The PDK used here is ASAP7 with modified .lib files: the timing, capacitance and power values were changed, while the .lef, .gds and wire RC files are unchanged. All results below are for the modified .lib, and differ from what the original PDK gives.

`src/rtl/timer0_counter.sv`:
```
// 8-bit Timer/Counter0 in the style of the ATmega32A. It is clocked from clock50 and steps on
// synchronised cpu_clk edges. Define TIMER0_OC_TOGGLE_EN to build the OC0 toggle output.
module timer0_counter #(
    parameter int unsigned PRESCALE_WIDTH = 10
) (
    input  logic       clock50,
    input  logic       MR_n,
    input  logic       cpu_clk,
    input  logic [7:0] wdata,
    input  logic       tccr_wr,
    input  logic       tcnt_wr,
    input  logic       ocr_wr,
    input  logic       tov_clr,
    input  logic       ocf_clr,
    output logic [7:0] tcnt,
    output logic [7:0] ocr,
    output logic [3:0] tccr,
    output logic       tov,
    output logic       ocf
`ifdef TIMER0_OC_TOGGLE_EN
    ,
    output logic       oc0
`endif
);

    logic [2:0]                sync_q, sync_d;
    logic [PRESCALE_WIDTH-1:0] prescale_q, prescale_d;
    logic [7:0]                tcnt_q, tcnt_d;
    logic [7:0]                ocr_q, ocr_d;
    logic [3:0]                tccr_q, tccr_d;
    logic                      tov_q, tov_d;
    logic                      ocf_q, ocf_d;
    logic                      cpu_tick;
    logic                      step_sel;
    logic                      step;
    logic                      match;
    logic                      tov_set;
    logic                      ocf_set;
    logic [2:0]                cs;
    logic                      ctc;

    assign cs  = tccr_q[2:0];
    assign ctc = tccr_q[3];

    // sync_q[1:0] is the synchroniser; sync_q[2] holds the previous value for edge detection
    assign sync_d   = {sync_q[1:0], cpu_clk};
    assign cpu_tick = sync_q[1] & ~sync_q[2];

    always_comb begin
        step_sel = 1'b0;
        unique case (cs)
            3'd1:    step_sel = 1'b1;
            3'd2:    step_sel = &prescale_q[2:0];
            3'd3:    step_sel = &prescale_q[5:0];
            3'd4:    step_sel = &prescale_q[7:0];
            3'd5:    step_sel = &prescale_q[9:0];
            default: step_sel = 1'b0;
        endcase
    end

    assign step  = cpu_tick & step_sel;
    assign match = (tcnt_q == ocr_q);

    always_comb begin
        prescale_d = prescale_q;
        if (tccr_wr || (cs == 3'd0)) begin
            prescale_d = '0;
        end else if (cpu_tick) begin
            prescale_d = prescale_q + {{(PRESCALE_WIDTH-1){1'b0}}, 1'b1};
        end
    end

    always_comb begin
        tcnt_d  = tcnt_q;
        tov_set = 1'b0;
        ocf_set = 1'b0;
        if (tcnt_wr) begin
            tcnt_d = wdata;
        end else if (step) begin
            // 0xFF always rolls to 0x00 in both modes, so overflow depends only on the old count
            tov_set = (tcnt_q == 8'hFF);
            ocf_set = match;
            tcnt_d  = (ctc && match) ? 8'h00 : tcnt_q + 8'd1;
        end
    end

    assign ocr_d  = ocr_wr ? wdata : ocr_q;
    assign tccr_d = tccr_wr ? wdata[3:0] : tccr_q;
    assign tov_d  = tov_set | (tov_q & ~tov_clr);
    assign ocf_d  = ocf_set | (ocf_q & ~ocf_clr);

    always_ff @(posedge clock50 or negedge MR_n) begin
        if (!MR_n) begin
            sync_q     <= '0;
            prescale_q <= '0;
            tcnt_q     <= '0;
            ocr_q      <= '0;
            tccr_q     <= '0;
            tov_q      <= 1'b0;
            ocf_q      <= 1'b0;
        end else begin
            sync_q     <= sync_d;
            prescale_q <= prescale_d;
            tcnt_q     <= tcnt_d;
            ocr_q      <= ocr_d;
            tccr_q     <= tccr_d;
            tov_q      <= tov_d;
            ocf_q      <= ocf_d;
        end
    end

`ifdef TIMER0_OC_TOGGLE_EN
    logic oc0_q, oc0_d;

    assign oc0_d = oc0_q ^ ocf_set;

    always_ff @(posedge clock50 or negedge MR_n) begin
        if (!MR_n) begin
            oc0_q <= 1'b0;
        end else begin
            oc0_q <= oc0_d;
        end
    end

    assign oc0 = oc0_q;
`endif

    assign tcnt = tcnt_q;
    assign ocr  = ocr_q;
    assign tccr = tccr_q;
    assign tov  = tov_q;
    assign ocf  = ocf_q;

endmodule

```
`config.mk`:
```
export PLATFORM = asap7
export DESIGN_NAME = timer0_counter
export DESIGN_NICKNAME = d
export VERILOG_FILES = /design/src/rtl/timer0_counter.sv
export SDC_FILE = /design/constraint.sdc
export NUM_CORES = 1
export LEC_CHECK = 0
export BUFFER_PORTS_ARGS = -buffer_cell BUFx3_ASAP7_75t_R
export CORE_UTILIZATION = 40
export CORNER = TC
export DETAILED_ROUTE_END_ITERATION = 10
export GPL_ROUTABILITY_DRIVEN = 0
export GPL_TIMING_DRIVEN = 0
export PLACE_DENSITY = 0.61
export REMOVE_ABC_BUFFERS = 1
export SETUP_SLACK_MARGIN = 10.0
export SYNTH_ARGS = -nofsm -noshare
export SYNTH_HDL_FRONTEND = slang
export SYNTH_SLANG_ARGS = --single-unit
export TC_NLDM_LIB_FILES = /design/modified/asap7sc7p5t_AO_RVT_TT_nldm_211120.lib /design/modified/asap7sc7p5t_INVBUF_RVT_TT_nldm_220122.lib /design/modified/asap7sc7p5t_OA_RVT_TT_nldm_211120.lib /design/modified/asap7sc7p5t_SIMPLE_RVT_TT_nldm_211120.lib /design/modified/asap7sc7p5t_SEQ_RVT_TT_nldm_220123.lib
```
`constraint.sdc`:
```
# times in ps, capacitances in fF
create_clock -name clock50 -period 320 [get_ports clock50]
set_input_delay 16 -clock clock50 [delete_from_list [all_inputs] [get_ports clock50]]
set_output_delay 16 -clock clock50 [all_outputs]
set_load 3 [all_outputs]
```
`asap7_excerpts/config.mk`:
```
# Excerpt of asap7/config.mk
# The design's config.mk overrides what is set with ?=.
export DONT_USE_CELLS          = *x1p*_ASAP7* *xp*_ASAP7*
export DONT_USE_CELLS          += SDF* ICG*
export IO_PLACER_H             ?= M4
export IO_PLACER_V             ?= M5
export MIN_ROUTING_LAYER       ?= M2
export MIN_CLK_ROUTING_LAYER   ?= M4
export MAX_ROUTING_LAYER       ?= M7
```
`asap7_excerpts/tech.lef`:
```
# Excerpt of asap7/lef/asap7_tech_1x_201209.lef
LAYER M1
  TYPE ROUTING ;
  DIRECTION VERTICAL ;
  PITCH 0.036 ;
  WIDTH 0.018 ;
END M1
LAYER M2
  TYPE ROUTING ;
  DIRECTION HORIZONTAL ;
  WIDTH 0.018 ;
  PITCH 0.045 0.036 ;
END M2
LAYER M3
  TYPE ROUTING ;
  DIRECTION VERTICAL ;
  PITCH 0.036 ;
  WIDTH 0.018 ;
END M3
LAYER M4
  TYPE ROUTING ;
  DIRECTION HORIZONTAL ;
  PITCH 0.048 ;
  WIDTH 0.024 ;
END M4
LAYER M5
  TYPE ROUTING ;
  DIRECTION VERTICAL ;
  PITCH 0.048 ;
  WIDTH 0.024 ;
END M5
LAYER M6
  TYPE ROUTING ;
  DIRECTION HORIZONTAL ;
  PITCH 0.064 ;
  WIDTH 0.032 ;
END M6
LAYER M7
  TYPE ROUTING ;
  DIRECTION VERTICAL ;
  PITCH 0.064 ;
  WIDTH 0.032 ;
  TYPE ROUTING ;
  DIRECTION VERTICAL ;
END M7
# Excerpt of asap7/lef/asap7sc7p5t_28_R_1x_220121a.lef
SITE asap7sc7p5t
  CLASS CORE ;
  SIZE 0.054 BY 0.270 ;
END asap7sc7p5t
```
`asap7_excerpts/setRC.tcl`:
```
# Excerpt of asap7/setRC.tcl
# kohm/um and fF/um, for estimates until the routed wires are extracted.
set_layer_rc -layer M2 -resistance 4.62311E-02 -capacitance 1.84542E-01
set_layer_rc -layer M3 -resistance 3.63251E-02 -capacitance 1.53955E-01
set_layer_rc -layer M4 -resistance 2.03083E-02 -capacitance 1.89434E-01
set_layer_rc -layer M5 -resistance 1.93005E-02 -capacitance 1.71593E-01
set_layer_rc -layer M6 -resistance 1.18619E-02 -capacitance 1.76146E-01
set_layer_rc -layer M7 -resistance 1.25311E-02 -capacitance 1.47030E-01
set_wire_rc -signal -resistance 3.23151E-02 -capacitance 1.73323E-01
set_wire_rc -clock -resistance 5.13971E-02 -capacitance 1.44549E-01
```
`asap7_excerpts/modified/cells.lib`:
```
/* modified .lib: these are not the original PDK's values */
/* An excerpt, not the whole library; the values are the modified ones that the flow read. It holds,
   for a selection of cell families, the type with the most total area after synthesis (run 1). It
   also covers part of the worst setup path after layout (run 1). Delay tables are given for some
   arcs of that path, cut to the rows and columns near its slews and loads. Where several tables fit
   an arc's edges, the slowest sets its delay; tables that set no delay on this path are left out.
   The other tables are samples, cut to their first index points. All files have the units and
   conditions of the first. Everything else is left out. */
/* /design/modified/asap7sc7p5t_AO_RVT_TT_nldm_211120.lib (modified) */
library (asap7sc7p5t_AO_RVT_TT_nldm_211120) {
  delay_model : table_lookup;
  capacitive_load_unit (1,ff);
  leakage_power_unit : "1pW";
  time_unit : "1ps";
  voltage_unit : "1V";
  nom_voltage : 0.7;
  lu_table_template (delay_template_7x7_x1) {
    variable_1 : input_net_transition;
    variable_2 : total_output_net_capacitance;
  }
  power_lut_template (power_template_7x7_x1) {
    variable_1 : input_transition_time;
    variable_2 : total_output_net_capacitance;
  }
  cell (AO21x1_ASAP7_75t_R) {
    area : 0.08748;
    leakage_power () {
      value : 76.4398;
    }
    pin (Y) {
      direction : output;
      function : "(A1 * A2) + (B)";
      internal_power () {
        related_pin : "B";
        when : "(!A1 * !A2)";
        rise_power (power_template_7x7_x1) {
          index_1 ("5, 10");
          index_2 ("0.72, 1.44");
          values ( \
            "0.108147, 0.112485", \
            "0.103696, 0.107789" \
          );
        }
      }
    }
    pin (A1) {
      direction : input;
      capacitance : 0.594947;
    }
    pin (A2) {
      direction : input;
      capacitance : 0.609921;
    }
    pin (B) {
      direction : input;
      capacitance : 0.610689;
    }
  }
  cell (AO221x1_ASAP7_75t_R) {
    area : 0.1458;
    pin (Y) {
      direction : output;
      function : "(A1 * A2) + (B1 * B2) + (C)";
      timing () {
        related_pin : "C";
        timing_sense : positive_unate;
        timing_type : combinational;
        when : "(A1 * !A2 * B1 * !B2)";
        cell_fall (delay_template_7x7_x1) {
          index_1 ("5, 10, 20");
          index_2 ("0.72, 1.44");
          values ( \
            "38.7231, 43.4527", \
            "40.3582, 45.1086", \
            "43.6017, 48.3739" \
          );
        }
      }
    }
    pin (A1) {
      direction : input;
      capacitance : 0.504944;
    }
    pin (A2) {
      direction : input;
      capacitance : 0.468238;
    }
    pin (B1) {
      direction : input;
      capacitance : 0.554085;
    }
    pin (B2) {
      direction : input;
      capacitance : 0.518901;
    }
    pin (C) {
      direction : input;
      capacitance : 0.515374;
    }
  }
}
/* /design/modified/asap7sc7p5t_INVBUF_RVT_TT_nldm_220122.lib (modified) */
library (asap7sc7p5t_INVBUF_RVT_TT_nldm_211120) {
  lu_table_template (delay_template_7x7_x1) {
    variable_1 : input_net_transition;
    variable_2 : total_output_net_capacitance;
  }
  cell (BUFx2_ASAP7_75t_R) {
    area : 0.0729;
    leakage_power () {
      value : 156.89;
    }
    pin (Y) {
      direction : output;
      function : "A";
    }
    pin (A) {
      direction : input;
      capacitance : 0.715934;
    }
  }
  cell (BUFx3_ASAP7_75t_R) {
    area : 0.08748;
    pin (Y) {
      direction : output;
      function : "A";
      timing () {
        related_pin : "A";
        timing_sense : positive_unate;
        timing_type : combinational;
        cell_fall (delay_template_7x7_x1) {
          index_1 ("20, 40, 80");
          index_2 ("1.44, 2.88");
          values ( \
            "24.445, 26.9024", \
            "31.3337, 33.9189", \
            "40.8502, 43.6314" \
          );
        }
      }
    }
    pin (A) {
      direction : input;
      capacitance : 0.843651;
    }
  }
  cell (INVx1_ASAP7_75t_R) {
    area : 0.04374;
    leakage_power () {
      value : 55.2515;
    }
    pin (Y) {
      direction : output;
      function : "!A";
      timing () {
        related_pin : "A";
        timing_sense : negative_unate;
        timing_type : combinational;
        cell_rise (delay_template_7x7_x1) {
          index_1 ("5, 10, 20");
          index_2 ("0.72, 1.44");
          values ( \
            "6.21643, 8.85712", \
            "7.82942, 10.4543", \
            "10.4339, 13.7417" \
          );
        }
      }
    }
    pin (A) {
      direction : input;
      capacitance : 0.750113;
    }
  }
}
/* /design/modified/asap7sc7p5t_OA_RVT_TT_nldm_211120.lib (modified) */
library (asap7sc7p5t_OA_RVT_TT_nldm_211120) {
  lu_table_template (delay_template_7x7_x1) {
    variable_1 : input_net_transition;
    variable_2 : total_output_net_capacitance;
  }
  cell (OA211x2_ASAP7_75t_R) {
    area : 0.11664;
    pin (Y) {
      direction : output;
      function : "(A1 * B * C) + (A2 * B * C)";
      timing () {
        related_pin : "C";
        timing_sense : positive_unate;
        timing_type : combinational;
        when : "(A1 * A2 * B)";
        cell_fall (delay_template_7x7_x1) {
          index_1 ("5, 10, 20");
          index_2 ("1.44, 2.88");
          values ( \
            "47.3674, 52.5577", \
            "49.4693, 54.6898", \
            "53.8931, 59.108" \
          );
        }
      }
    }
    pin (A1) {
      direction : input;
      capacitance : 0.546663;
    }
    pin (A2) {
      direction : input;
      capacitance : 0.578937;
    }
    pin (B) {
      direction : input;
      capacitance : 0.441069;
    }
    pin (C) {
      direction : input;
      capacitance : 0.452988;
    }
  }
  cell (OA21x2_ASAP7_75t_R) {
    area : 0.10206;
    leakage_power () {
      value : 110.25;
    }
    pin (Y) {
      direction : output;
      function : "(A1 * B) + (A2 * B)";
    }
    pin (A1) {
      direction : input;
      capacitance : 0.621246;
    }
    pin (A2) {
      direction : input;
      capacitance : 0.655078;
    }
    pin (B) {
      direction : input;
      capacitance : 0.641372;
    }
  }
}
/* /design/modified/asap7sc7p5t_SIMPLE_RVT_TT_nldm_211120.lib (modified) */
library (asap7sc7p5t_SIMPLE_RVT_TT_nldm_211120) {
  lu_table_template (delay_template_7x7_x1) {
    variable_1 : input_net_transition;
    variable_2 : total_output_net_capacitance;
  }
  power_lut_template (power_template_7x7_x1) {
    variable_1 : input_transition_time;
    variable_2 : total_output_net_capacitance;
  }
  cell (AND3x1_ASAP7_75t_R) {
    area : 0.08748;
    leakage_power () {
      value : 122.927;
    }
    pin (Y) {
      direction : output;
      function : "(A * B * C)";
      timing () {
        related_pin : "A";
        timing_sense : positive_unate;
        timing_type : combinational;
        cell_rise (delay_template_7x7_x1) {
          index_1 ("5, 10");
          index_2 ("0.72, 1.44");
          values ( \
            "17.0845, 20.0348", \
            "18.0952, 21.0824" \
          );
        }
      }
    }
    pin (A) {
      direction : input;
      capacitance : 0.60155;
    }
    pin (B) {
      direction : input;
      capacitance : 0.564075;
    }
    pin (C) {
      direction : input;
      capacitance : 0.563336;
    }
  }
  cell (NAND2x1_ASAP7_75t_R) {
    area : 0.08748;
    leakage_power () {
      value : 60.2154;
    }
    pin (Y) {
      direction : output;
      function : "(!A) + (!B)";
      timing () {
        related_pin : "A";
        timing_sense : negative_unate;
        timing_type : combinational;
        cell_rise (delay_template_7x7_x1) {
          index_1 ("5, 10");
          index_2 ("0.72, 1.44");
          values ( \
            "11.1035, 14.2752", \
            "12.939, 16.2148" \
          );
        }
      }
    }
    pin (A) {
      direction : input;
      capacitance : 0.910968;
    }
    pin (B) {
      direction : input;
      capacitance : 0.911105;
    }
  }
  cell (NOR2x1_ASAP7_75t_R) {
    area : 0.08748;
    leakage_power () {
      value : 111.605;
    }
    pin (Y) {
      direction : output;
      function : "(!A * !B)";
      timing () {
        related_pin : "A";
        timing_sense : negative_unate;
        timing_type : combinational;
        cell_rise (delay_template_7x7_x1) {
          index_1 ("5, 10, 20");
          index_2 ("0.72, 1.44");
          values ( \
            "9.78094, 12.7377", \
            "11.3655, 14.3456", \
            "13.8814, 17.1975" \
          );
        }
      }
    }
    pin (A) {
      direction : input;
      capacitance : 1.08147;
    }
    pin (B) {
      direction : input;
      capacitance : 1.09855;
    }
  }
  cell (OR2x2_ASAP7_75t_R) {
    area : 0.08748;
    pin (Y) {
      direction : output;
      function : "(A) + (B)";
      timing () {
        related_pin : "A";
        timing_sense : positive_unate;
        timing_type : combinational;
        cell_fall (delay_template_7x7_x1) {
          index_1 ("10, 20, 40");
          index_2 ("1.44, 2.88, 5.76");
          values ( \
            "24.9132, 28.3709, 34.1179", \
            "27.5421, 31.002, 36.7452", \
            "32.2361, 35.7251, 41.5315" \
          );
        }
      }
    }
    pin (A) {
      direction : input;
      capacitance : 0.684068;
    }
    pin (B) {
      direction : input;
      capacitance : 0.703031;
    }
  }
  cell (OR3x1_ASAP7_75t_R) {
    area : 0.08748;
    leakage_power () {
      value : 89.8957;
    }
    pin (Y) {
      direction : output;
      function : "(A) + (B) + (C)";
    }
    pin (A) {
      direction : input;
      capacitance : 0.798537;
    }
    pin (B) {
      direction : input;
      capacitance : 0.746634;
    }
    pin (C) {
      direction : input;
      capacitance : 0.74702;
    }
  }
  cell (TIEHIx1_ASAP7_75t_R) {
    area : 0.04374;
    leakage_power () {
      value : 0.587478;
    }
    pin (H) {
      direction : output;
      function : "1";
    }
  }
  cell (XNOR2x2_ASAP7_75t_R) {
    area : 0.16038;
    pin (Y) {
      direction : output;
      function : "(A * B) + (!A * !B)";
      timing () {
        related_pin : "B";
        timing_sense : positive_unate;
        timing_type : combinational;
        when : "A";
        cell_fall (delay_template_7x7_x1) {
          index_1 ("10, 20");
          index_2 ("1.44, 2.88, 5.76");
          values ( \
            "32.0499, 36.2872, 43.2198", \
            "34.8915, 39.1361, 46.0648" \
          );
        }
      }
    }
    pin (A) {
      direction : input;
      capacitance : 0.894843;
    }
    pin (B) {
      direction : input;
      capacitance : 0.86512;
    }
  }
  cell (XOR2x2_ASAP7_75t_R) {
    area : 0.16038;
    leakage_power () {
      value : 208.187;
    }
    pin (Y) {
      direction : output;
      function : "(A * !B) + (!A * B)";
      internal_power () {
        related_pin : "B";
        when : "!A";
        rise_power (power_template_7x7_x1) {
          index_1 ("5, 10, 20");
          index_2 ("1.44, 2.88, 5.76");
          values ( \
            "0.346603, 0.357443, 0.371299", \
            "0.341698, 0.353136, 0.367185", \
            "0.336819, 0.347004, 0.355162" \
          );
        }
      }
    }
    pin (A) {
      direction : input;
      capacitance : 0.84717;
    }
    pin (B) {
      direction : input;
      capacitance : 0.894269;
    }
  }
}
/* /design/modified/asap7sc7p5t_SEQ_RVT_TT_nldm_220123.lib (modified) */
library (asap7sc7p5t_SEQ_RVT_TT_nldm_220123) {
  lu_table_template (delay_template_7x7) {
    variable_1 : input_net_transition;
    variable_2 : total_output_net_capacitance;
  }
  power_lut_template (passive_power_template_7x1) {
    variable_1 : input_transition_time;
  }
  cell (DFFASRHQNx1_ASAP7_75t_R) {
    area : 0.37908;
    leakage_power () {
      value : 256.814;
    }
    pin (QN) {
      direction : output;
      function : "IQN";
      timing () {
        related_pin : "CLK";
        timing_sense : non_unate;
        timing_type : rising_edge;
        cell_fall (delay_template_7x7) {
          index_1 ("40, 80");
          index_2 ("0.72, 1.44, 2.88");
          values ( \
            "52.9563, 57.8608, 65.4981", \
            "59.8434, 64.7641, 72.4035" \
          );
        }
      }
    }
    pin (CLK) {
      direction : input;
      capacitance : 0.560108;
      internal_power () {
        when : "(!D * !RESETN * !SETN * !QN)";
        rise_power (passive_power_template_7x1) {
          index_1 ("5, 10");
          values ( \
            "0.288375, 0.285237" \
          );
        }
      }
    }
    pin (D) {
      direction : input;
      capacitance : 0.679632;
    }
    pin (RESETN) {
      direction : input;
      capacitance : 0.895146;
    }
    pin (SETN) {
      direction : input;
      capacitance : 1.30613;
    }
    ff (IQN,IQNN) {
      clear : "!SETN";
      clocked_on : "CLK";
      next_state : "!D";
      preset : "!RESETN";
    }
  }
}
```
(results with the modified .lib)
# Cells and area after synthesis (run 1), for the excerpt's cell types
# lib_cell count area_um2
set synth_cell_usage {}
lappend synth_cell_usage {DFFASRHQNx1 35 13.268}
lappend synth_cell_usage {XOR2x2 10 1.604}
lappend synth_cell_usage {AO21x1 17 1.487}
lappend synth_cell_usage {INVx1 33 1.443}
lappend synth_cell_usage {NOR2x1 15 1.312}
lappend synth_cell_usage {NAND2x1 13 1.137}
lappend synth_cell_usage {AND3x1 12 1.050}
lappend synth_cell_usage {OR3x1 8 0.700}
lappend synth_cell_usage {OR2x2 7 0.612}
lappend synth_cell_usage {OA21x2 5 0.510}
lappend synth_cell_usage {AO221x1 2 0.292}
lappend synth_cell_usage {OA211x2 2 0.233}
lappend synth_cell_usage {BUFx2 3 0.219}
lappend synth_cell_usage {XNOR2x2 1 0.160}
lappend synth_cell_usage {TIEHIx1 1 0.044}
lappend synth_cell_usage {{types not in the excerpt (13)} 33 3.805}
lappend synth_cell_usage {{all cells} 197 27.877}

# Worst setup path after layout (run 1), arc by arc
# With extracted wires. A load is pins plus wire; the timer also models wire resistance, so a delay can differ from the table's value at that load.
dict set report layout_path_start {
  kind {reg-to-reg}
  launch_clk_at_ps 63.7
}
# lib_cell arc edges wire_delay_in_ps in_slew_ps load_cap_fF arc_delay_ps t_out_ps
set layout_arcs {}
lappend layout_arcs {DFFASRHQNx1 {CLK to QN} {rise to fall} 0.0 42.8 2.27 62.6 126.3}
lappend layout_arcs {BUFx3 {A to Y} {fall to fall} 0.2 29.0 1.80 28.1 154.6}
lappend layout_arcs {OR5x1 {D to Y} {fall to fall} 0.2 10.5 3.01 58.7 213.6}
lappend layout_arcs {OR2x2 {A to Y} {fall to fall} 0.2 33.4 2.13 32.3 246.1}
lappend layout_arcs {XNOR2x2 {B to Y} {fall to fall} 0.1 14.2 0.58 30.7 276.9}
lappend layout_arcs {OA211x2 {C to Y} {fall to fall} 0.0 10.6 0.82 47.4 324.4}
lappend layout_arcs {AO221x1 {C to Y} {fall to fall} 0.1 16.9 0.75 42.7 367.3}
dict set report layout_path_end {
  arrival_time_ps 367.3
  required_ps 378.8
  slack_ps 11.4
}

(results with the modified .lib)
==> results of run 1 <==
state kept, by name (all words and copies together) (netlist names):
register    cells
prescale_q     10
ocr             8
tcnt            8
tccr            4
sync_q          3
ocf             1
tov             1
metrics by stage:
step / worst slack, ps / util (%) / TNS [ps]
final: 11.4 / 57.7 / 0
after global routing: 1.17 / 57.7 / 0
after CTS: 10.1 / 56.8 / 0
after detailed placement: -1.22 / 50.7 / -1.22
after global placement: -0.229 / 50.7 / -0.229
after floorplan: 16.2 / - / 0
cell type report:
type,instances,area share (%)
Multi-Input combinational cell,125,33.2
Clock buffer,6,1.12
Clock inverter,2,0.375
Sequential cell,35,34.1
Tie cell,35,3.94
Tap cell,60,4.50
Timing Repair Buffer,91,19.0
Inverter,33,3.71
final timing paths:
kind,start,end,slack [ps],cells past startpoint
hold / removal,wdata[6],tcnt[6],6,3
hold reg to reg,sync_q[0],sync_q[1],38,1
setup reg to reg,tcnt[3],tcnt[6],11,6
min in group asynchronous,MR_n,ocr[1],35,3
setup / recovery,tcnt[3],tcnt[6],11,6
max in group asynchronous,MR_n,sync_q[1],248,3
cell usage in the layout, fill, tap and decap left out, drive strengths merged, types with 3 or more instances in the layout:
cell / netlist / layout
AO21: 17 / 17
AND2: 11 / 11
OA21: 5 / 5
NAND2: 13 / 13
AND3: 12 / 12
NOR2: 15 / 15
INV: 33 / 35
OR2: 7 / 7
TIEHI: 1 / 35
AO32: 4 / 4
OR4: 3 / 3
BUF: 3 / 97
XOR2: 10 / 10
DFFASRHQN: 35 / 35
AO22: 3 / 3
OR3: 8 / 8
tightest hold or removal path: stages:
cell                 delay, ps
BUFx2_ASAP7_75t_R           17
BUFx3_ASAP7_75t_R           19
AO221x1_ASAP7_75t_R         34
report_power, final:
group / internal (uW) / switching (uW)
registers: 113 / 10.2
logic: 83.6 / 62.2
clock network: 28.4 / 52.7
layer usage:
metal  global-route usage [%]  vias to the layer above
M1                          -                      870
M2                       16.1                     1213
M3                       12.7                      102
M4                       2.53                       22
M5                       2.48                        0
M6                          0                        0
M7                          0                        -
timing repair:
item | in CTS | in global routing
pin swaps | 1 | 6
setup endpoints to repair | 2 | 5
endpoints found under the hold margin | 54 | 1
hold buffers | 37 | 1
setup buffers | 10 | 6
resized for setup | 0 | 1
cell families (layout without fill, tap and decap cells):
| family | Yosys count | count (layout) | synth area share [%] |
|---|---|---|---|
| xor gates and xnor gates | 11 | 11 | 6.33 |
| AOI/OAI and AO/OA | 40 | 40 | 15.6 |
| and+or+nand+nor | 74 | 74 | 24.3 |
| other | 1 | 35 | 0.157 |
| DFF | 35 | 35 | 47.6 |
| buffers and inverters | 36 | 132 | 5.96 |
==> results.toml, run 1 <==
[run_status]
status = "finished clean"

[final_layout]
register_area_um2 = 13.3
n_fill_cell = 391
finish.instance_area_um2 = 38.9
post_route_cells_drive_above_1_share_pct = 42.2
num_antenna_cells = 0
nets = 342
instances_no_fill = 387
area_growth_pct = 39.5
multi_input_combinational_cell_area_um2 = 12.9

[clock_tree]
clk_pin_slew_ps = 43
insertion_delay_ps = 65
clock_sink_count = 35
clock-root-buffer = "BUFx2_ASAP7_75t_R"
htreeDepth = 2
cts_made_buffers = 5
cts_max_path_buffers = 2
tritoncts = "built"

[global_route]
grt_start_max_net_pins = 36
globalRoute.totalOverflow = 0
first_pass_grt_wire_length_um = 945
via_count_of_the_first_global_routing_pass = 2078
globalRouteTotalUtil_pct = 6.87

[floorplan]
floorplan.die_area_um2 = 107
die_w_um = 10.3
die_height_um = 10.3
fp-row-count = 30
top_level_ports = 38
initial_core_util_pct = 41.4
coreArea_um2 = 67.4

[drt]
drtAntennaViolNets = 0
drt_wl_total_um = 585
m3_length_um = 274
drt-m2-wl_um = 241
route.top_layer_used = "M5"
drt_iter0_drc = 52
wl_per_cell_um = 1.51
vias_per_cell = 5.70
via_count = 2207
drt_drc_violations_left = 0
m4RoutedLength_um = 47
dr.pass1.iters = 2

[setup_path]
crit_slowest_cell = "DFFASRHQNx1_ASAP7_75t_R"
timing.critical_path.slowest_cell_delay_ps = 63
cp_top_family = "simple AND/OR/NAND/NOR gates"
worst_setup_path_end_kind = "register"
cp_cell_sequence = "BUFx3 -> OR5x1 -> OR2x2 -> XNOR2x2 -> OA211x2 -> AO221x1"
setup_cp_type = "register to register"
cp_data_required_time_ps = 379
cp_data_arrival_time_ps = 367
timing.critical_path.from_type = "register"
cp_max_fo = 3
cp.buffers_inverters = 1

[sta]
fmax_ghz = 3.24
finalSetupViolations = 0
report.final.slew_viol_count = 0
final_hold_viol_count = 0
final.hold.worst_slack_ps = 5.56
timing.max_slew.rel_slack_pct = 37.2
unrepaired_setup_endpoints_after_global_routing = "yes"
finalWorstPathRequiredPeriod_ps = 309
largest_clock_skew_in_the_final_design_ps = 7.11
min_period_over_period_pct = 96.4
transition_at_the_pin_with_the_smallest_max_transition_slack_ps = 201

[power_and_ir_drop]
irDropWorstVdd_v = 0.00219
power_per_cell_area_mw_per_mm2 = 9000
power_uw = 350
power.static_leakage_uw = 0.0259

[synthesis]
synthDominantCellAreaShare_pct = 47.6
synth.top_cells.by_count = "35 x DFFASRHQNx1_ASAP7_75t_R, 33 x INVx1_ASAP7_75t_R, 17 x AO21x1_ASAP7_75t_R"
syn_inst = 197
main_synth_ff_type = "DFFASRHQNx1_ASAP7_75t_R"
synth_largest_area_cell = "DFFASRHQNx1_ASAP7_75t_R"
yosysWarningCount = 1
synth_area_leaders = "DFFASRHQNx1_ASAP7_75t_R 48%, XOR2x2_ASAP7_75t_R 5.8%, AO21x1_ASAP7_75t_R 5.3%, INVx1_ASAP7_75t_R 5.2%, NOR2x1_ASAP7_75t_R 4.7%"
synth_cell_type_count = 28
yosys_register_bits = 35
synth.yosys.seq_area_share_pct = 47.6
post_synth.cell_area_avg_um2 = 0.142
syn-cell-area_um2 = 27.9
async_reset_ff_share_pct = 100
yosysMostFrequentCell = "DFFASRHQNx1_ASAP7_75t_R"

[placed_design]
io_buffer_count = 37
dpl_cells = 325
placed_standard_cell_area_um2 = 34.1
dpl.hpwl_um = 389

[flow_run]
maxCapViolations = 0

[hold_path]
worstHoldPathType = "input pin to register"
Power figures use the tool's default switching activity.
==> run 2, diff against run 1 <==
--- a/config.mk
+++ b/config.mk
@@ -6,12 +6,12 @@
 export NUM_CORES = 1
 export LEC_CHECK = 0
 export BUFFER_PORTS_ARGS = -buffer_cell BUFx3_ASAP7_75t_R
-export CORE_UTILIZATION = 40
+export CORE_UTILIZATION = 30
 export CORNER = TC
 export DETAILED_ROUTE_END_ITERATION = 10
 export GPL_ROUTABILITY_DRIVEN = 0
 export GPL_TIMING_DRIVEN = 0
-export PLACE_DENSITY = 0.61
+export PLACE_DENSITY = 0.49
 export REMOVE_ABC_BUFFERS = 1
 export SETUP_SLACK_MARGIN = 10.0
 export SYNTH_ARGS = -nofsm -noshare
(results with the modified .lib)
==> run 2 against run 1 <==
  * Sequential share of layout area down 0.23 points
  * Fmax up 2.3%
  * Via count down 1.8%
  * Worst setup slack better by 6.8 ps
  * First-iteration DRC count down 29%
  * Critical path depth down 1
  * Global-route usage down 1.2 points
  * Clock power up 32%
  * Combinational power down 4%
  * Cell count up 1.8%
  * Utilization down 15 points
  * Final area up 0.67%
  * Highest routed layer unchanged
==> results.toml, run 2 (synthesis gave the netlist of run 1 again) <==
[sta]
largest_clock_skew_in_the_final_design_ps = 8.10
finalSetupViolations = 0
timing.max_slew.rel_slack_pct = 36.8
transition_at_the_pin_with_the_smallest_max_transition_slack_ps = 202
final.hold.worst_slack_ps = 6.35
unrepaired_setup_endpoints_after_global_routing = "yes"
fin_ws_ps = 18.3
fmax_ghz = 3.31
final_hold_viol_count = 0
finalWorstPathRequiredPeriod_ps = 302
report.final.slew_viol_count = 0
min_period_over_period_pct = 94.3

[power_and_ir_drop]
netSwitchingFraction_pct = 33.6
power_per_cell_area_mw_per_mm2 = 9460
power_uw = 370
switching_power_uw = 124
irDropWorstVdd_v = 0.00266
cellInternalPower_uw = 246
clock_power_share_pct = 28.9
power.static_leakage_uw = 0.0261
power.combinational.fraction_pct = 37.8
share_of_total_power_in_sequential_cells_pct = 33.3

[drt]
drt_iter0_drc = 37
drt_drc_violations_left = 0
dr.pass1.iters = 4
wl_per_cell_um = 1.52
drt_wl_total_um = 599
via_count = 2167
vias_per_cell = 5.50
drtAntennaViolNets = 0

[floorplan]
coreArea_um2 = 90.8
die_w_um = 11.6
top_level_ports = 38
die_height_um = 11.6
floorplan.die_area_um2 = 135
fp-row-count = 35
initial_core_util_pct = 30.7

[global_route]
globalRoute.totalOverflow = 0
m3_usage_pct = 11.7
globalRoute.busiestLayer = "M2"
grt_use_m4_pct = 1.71
globalRouteTotalUtil_pct = 5.64
first_pass_grt_wire_length_um = 969
grtUsagem2_pct = 12.0
grt_start_max_net_pins = 36
via_count_of_the_first_global_routing_pass = 2149

[flow_run]
maxCapViolations = 0

[setup_path]
cp_data_arrival_time_ps = 366
cp_data_required_time_ps = 384
worst_setup_path_end_kind = "register"
setup_cp_type = "register to register"
cp_max_fo = 8
timing.critical_path.from_type = "register"

[placed_design]
io_buffer_count = 37
dpl.hpwl_um = 433
placed_standard_cell_area_um2 = 34.4
preCtsSetupSlack_ps = -0.561

[final_layout]
area_growth_pct = 40.5
post_route_cells_drive_above_1_share_pct = 41.4
regMostFlops = "prescale_q"
layout.cells.most_common = "BUFx3_ASAP7_75t_R"
num_antenna_cells = 0
largest_register_ffs = 10
nets = 339
mostFrequentLayoutCells = "51 x BUFx3_ASAP7_75t_R, 42 x BUFx2_ASAP7_75t_R, 35 x DFFASRHQNx1_ASAP7_75t_R, 35 x TIEHIx1_ASAP7_75t_R, 33 x INVx1_ASAP7_75t_R"
finish.instance_area_um2 = 39.2
utilization_pct = 43.1

[clock_tree]
clock_sink_count = 35
cts_max_path_buffers = 2
tritoncts = "built"
htreeDepth = 2
clock-root-buffer = "BUFx2_ASAP7_75t_R"
cts_made_buffers = 5
ctsResizeCount = 0
insertion_delay_ps = 66
clk_pin_slew_ps = 42

[hold_path]
worstHoldPathType = "input pin to register"

[run_status]
status = "finished clean"
## run 2: cell types whose count changed in the layout (fill, tap and decap cells not counted), sizes merged
cell  delta
BUF      -2
INV      -1
## run 2: timing repair
item                                   4_1_cts  5_1_grt
hold buffers                                35        2
pin swaps                                    1        2
setup buffers                                9        5
endpoints found under the hold margin       55        2
setup endpoints to repair                    2        5
## run 2: layout make-up
class | instances | area (um^2)
Timing Repair Buffer | 88 | 7.16
Multi-Input combinational cell | 125 | 12.9
Clock buffer | 7 | 0.744
Clock inverter | 1 | 0.0729
Tie cell | 35 | 1.53
Tap cell | 70 | 2.04
Fill cell | 530 | 51.7
Inverter | 33 | 1.44
Sequential cell | 35 | 13.3
## run 2: layer usage
metal	routed length (um)	share of wire, %
M2	236	39
M3	299	50
M6	0	0
M4	33	5.5
M7	0	0
M5	28	4.7
## run 2: worst paths after layout
path	from	end	slack [ps]	depth (start not counted)
setup / recovery	ocr[7]	tcnt[6]	18	5
hold / removal	tccr_wr	tccr[0]	6	3
setup reg to reg	ocr[7]	tcnt[6]	18	5
hold reg to reg	sync_q[0]	sync_q[1]	39	1
max in group asynchronous	MR_n	prescale_q[1]	250	3
min in group asynchronous	MR_n	ocf	29	3
## run 2: power by group through the flow
stage	registers (uW)	logic (uW)	clock network (uW)
detailed placement	132	114	0
global placement	132	113	0
floorplan	130	79.4	0
global route	124	146	112
finish	123	140	107
CTS	124	138	109
## run 2: critical path, cell delays in order (launching register included)
cell,delay (ps)
DFFASRHQNx1_ASAP7_75t_R,66
XOR2x2_ASAP7_75t_R,44
OR4x1_ASAP7_75t_R,43
OA31x2_ASAP7_75t_R,48
OA211x2_ASAP7_75t_R,58
AO221x1_ASAP7_75t_R,43
## run 2: metrics by stage
step,instances,setup TNS (ps)
after floorplan,228,0
after global placement,335,0
after detailed placement,335,-0.561
after CTS,387,0
after global routing,394,0
final,394,0
==> run 3, diff against run 2 <==
--- a/config.mk
+++ b/config.mk
@@ -6,13 +6,13 @@
 export NUM_CORES = 1
 export LEC_CHECK = 0
 export BUFFER_PORTS_ARGS = -buffer_cell BUFx3_ASAP7_75t_R
+export CAP_MARGIN = 20
 export CORE_UTILIZATION = 30
 export CORNER = TC
 export DETAILED_ROUTE_END_ITERATION = 10
 export GPL_ROUTABILITY_DRIVEN = 0
 export GPL_TIMING_DRIVEN = 0
 export PLACE_DENSITY = 0.49
-export REMOVE_ABC_BUFFERS = 1
 export SETUP_SLACK_MARGIN = 10.0
 export SYNTH_ARGS = -nofsm -noshare
 export SYNTH_HDL_FRONTEND = slang
(results with the modified .lib)
==> run 3 against run 2 <==
  * Cell count is 0.76% lower
  * Largest cell class unchanged
  * Fmax is 0.87% lower
  * Wire length is 6.3% higher
  * Critical endpoint unchanged
  * Clock skew is 1.4 ps lower
  * Critical path depth stayed put
  * Critical path type unchanged
==> results.toml, run 3 (synthesis gave the netlist of run 1 again) <==
[placed_design]
dpl.hpwl_um = 441
io_buffer_count = 36
preCtsSetupSlack_ps = -1.52

[setup_path]
worst_setup_path_end_kind = "register"
crit_slowest_cell = "DFFASRHQNx1_ASAP7_75t_R"
timing.critical_path.slowest_cell_delay_ps = 65
setup_cp_type = "register to register"
cp.buffers_inverters = 0
cp_cell_sequence = "XOR2x2 -> OR4x1 -> OA31x2 -> OA211x2 -> AO221x1"
cp_top_family = "compound AO/OA/AOI/OAI gates"
cp_max_fo = 5
cp_data_required_time_ps = 381
timing.critical_path.from_type = "register"
cp_data_arrival_time_ps = 365

[global_route]
via_count_of_the_first_global_routing_pass = 2021
grt_start_max_net_pins = 29
globalRouteTotalUtil_pct = 5.78
globalRoute.totalOverflow = 0
first_pass_grt_wire_length_um = 989

[drt]
vias_per_cell = 5.73
dr.pass1.iters = 4
drtAntennaViolNets = 0
drt_drc_violations_left = 0
wl_per_cell_um = 1.63
drt_wl_total_um = 637
drt_iter0_drc = 40
via_count = 2239

[final_layout]
utilization_pct = 43.0
nets = 336
mostFrequentLayoutCells = "53 x BUFx3_ASAP7_75t_R, 37 x BUFx2_ASAP7_75t_R, 35 x DFFASRHQNx1_ASAP7_75t_R, 35 x TIEHIx1_ASAP7_75t_R, 33 x INVx1_ASAP7_75t_R"
layout.cells.most_common = "BUFx3_ASAP7_75t_R"
regMostFlops = "prescale_q"
largest_register_ffs = 10
area_growth_pct = 40.2
post_route_cells_drive_above_1_share_pct = 40.8
num_antenna_cells = 0

[clock_tree]
clock_sink_count = 35
clk_pin_slew_ps = 43
insertion_delay_ps = 64
tritoncts = "built"
cts_made_buffers = 5
cts_max_path_buffers = 2
htreeDepth = 2
clock-root-buffer = "BUFx2_ASAP7_75t_R"

[power_and_ir_drop]
power_per_cell_area_mw_per_mm2 = 9420
power.static_leakage_uw = 0.0257
irDropWorstVdd_v = 0.00240

[floorplan]
die_w_um = 11.6
coreArea_um2 = 90.8
top_level_ports = 38
initial_core_util_pct = 30.7
fp-row-count = 35
die_height_um = 11.6
floorplan.die_area_um2 = 135

[sta]
unrepaired_setup_endpoints_after_global_routing = "yes"
fin_ws_ps = 15.6
report.final.slew_viol_count = 0
transition_at_the_pin_with_the_smallest_max_transition_slack_ps = 164
min_period_over_period_pct = 95.1
final_hold_viol_count = 0
largest_clock_skew_in_the_final_design_ps = 6.70
finalSetupViolations = 0
timing.max_slew.rel_slack_pct = 48.8
finalWorstPathRequiredPeriod_ps = 304
fmax_ghz = 3.29

[hold_path]
worstHoldPathType = "input pin to register"

[flow_run]
maxCapViolations = 0

[run_status]
status = "finished clean"
## run 3: cell count changes in the layout (fill, tap and decap cells not counted), sizes merged
cell	delta
BUF	-3
INV	-1
OA31	+1
## run 3: worst reg2reg max path: stages (launching register included)
cell,delay (ps)
DFFASRHQNx1_ASAP7_75t_R,65
XOR2x2_ASAP7_75t_R,41
OR4x1_ASAP7_75t_R,49
OA31x2_ASAP7_75t_R,47
OA211x2_ASAP7_75t_R,57
AO221x1_ASAP7_75t_R,43
## run 3: report_power, final
| group | switching (uW) | internal (uW) | total [uW] |
|---|---|---|---|
| logic | 62.9 | 81.4 | 144 |
| registers | 9.10 | 113 | 122 |
| clock network | 50.3 | 51.6 | 102 |
## run 3: final timing paths
kind | start | end | slack (ps) | cells after the start
max reg2reg | ocr[3] | tcnt[6] | 16 | 5
max | ocr[3] | tcnt[6] | 16 | 5
min reg2reg | sync_q[0] | sync_q[1] | 36 | 1
max in group asynchronous | MR_n | ocr[7] | 204 | 5
min | ocr_wr | ocr[4] | 5 | 3
min in group asynchronous | MR_n | tccr[2] | 6 | 4
## run 3: layer usage
metal  vias to the layer above  GRT usage [%]  share of wire (%)  wire (um)
M7                           -              0                  0          0
M6                           0              0                  0          0
M5                           0           1.81                2.8         18
M4                          21           1.80                7.7         49
M3                          96           11.6                 49        309
M2                        1261           13.0                 41        260
M1                         861              -                  -          -
## run 3: metrics by stage
step | TNS [ps] | cell area, um^2 | cells | hold WS [ps] | total power, uW
final | 0 | 39.1 | 391 | 4.60 | 368
after global routing | 0 | 39.1 | 391 | 1.56 | 380
after CTS | 0 | 38.4 | 384 | 0.472 | 367
after detailed placement | -1.52 | 34.6 | 337 | 23.4 | 246
after global placement | 0 | 34.6 | 337 | 23.4 | 246
after floorplan | 0 | 29.4 | 231 | -1.78 | 211
## run 3: final cells by class
class	instances	area (um^2)
fill	497	51.7
sequential	35	13.3
multi-input combinational	126	13.1
timing repair buffer	81	6.68
tap	70	2.04
tie	35	1.53
inverter	33	1.44
clock buffer	8	0.787
buffer	3	0.219
## run 3: repair_timing
action | in CTS | in global routing
gates cloned | 0 | 1
endpoints found under the setup margin | 2 | 5
gates resized for setup | 0 | 0
pin swaps | 0 | 2
setup buffers | 13 | 4
hold buffers | 26 | 2
endpoints found under the hold margin | 55 | 2
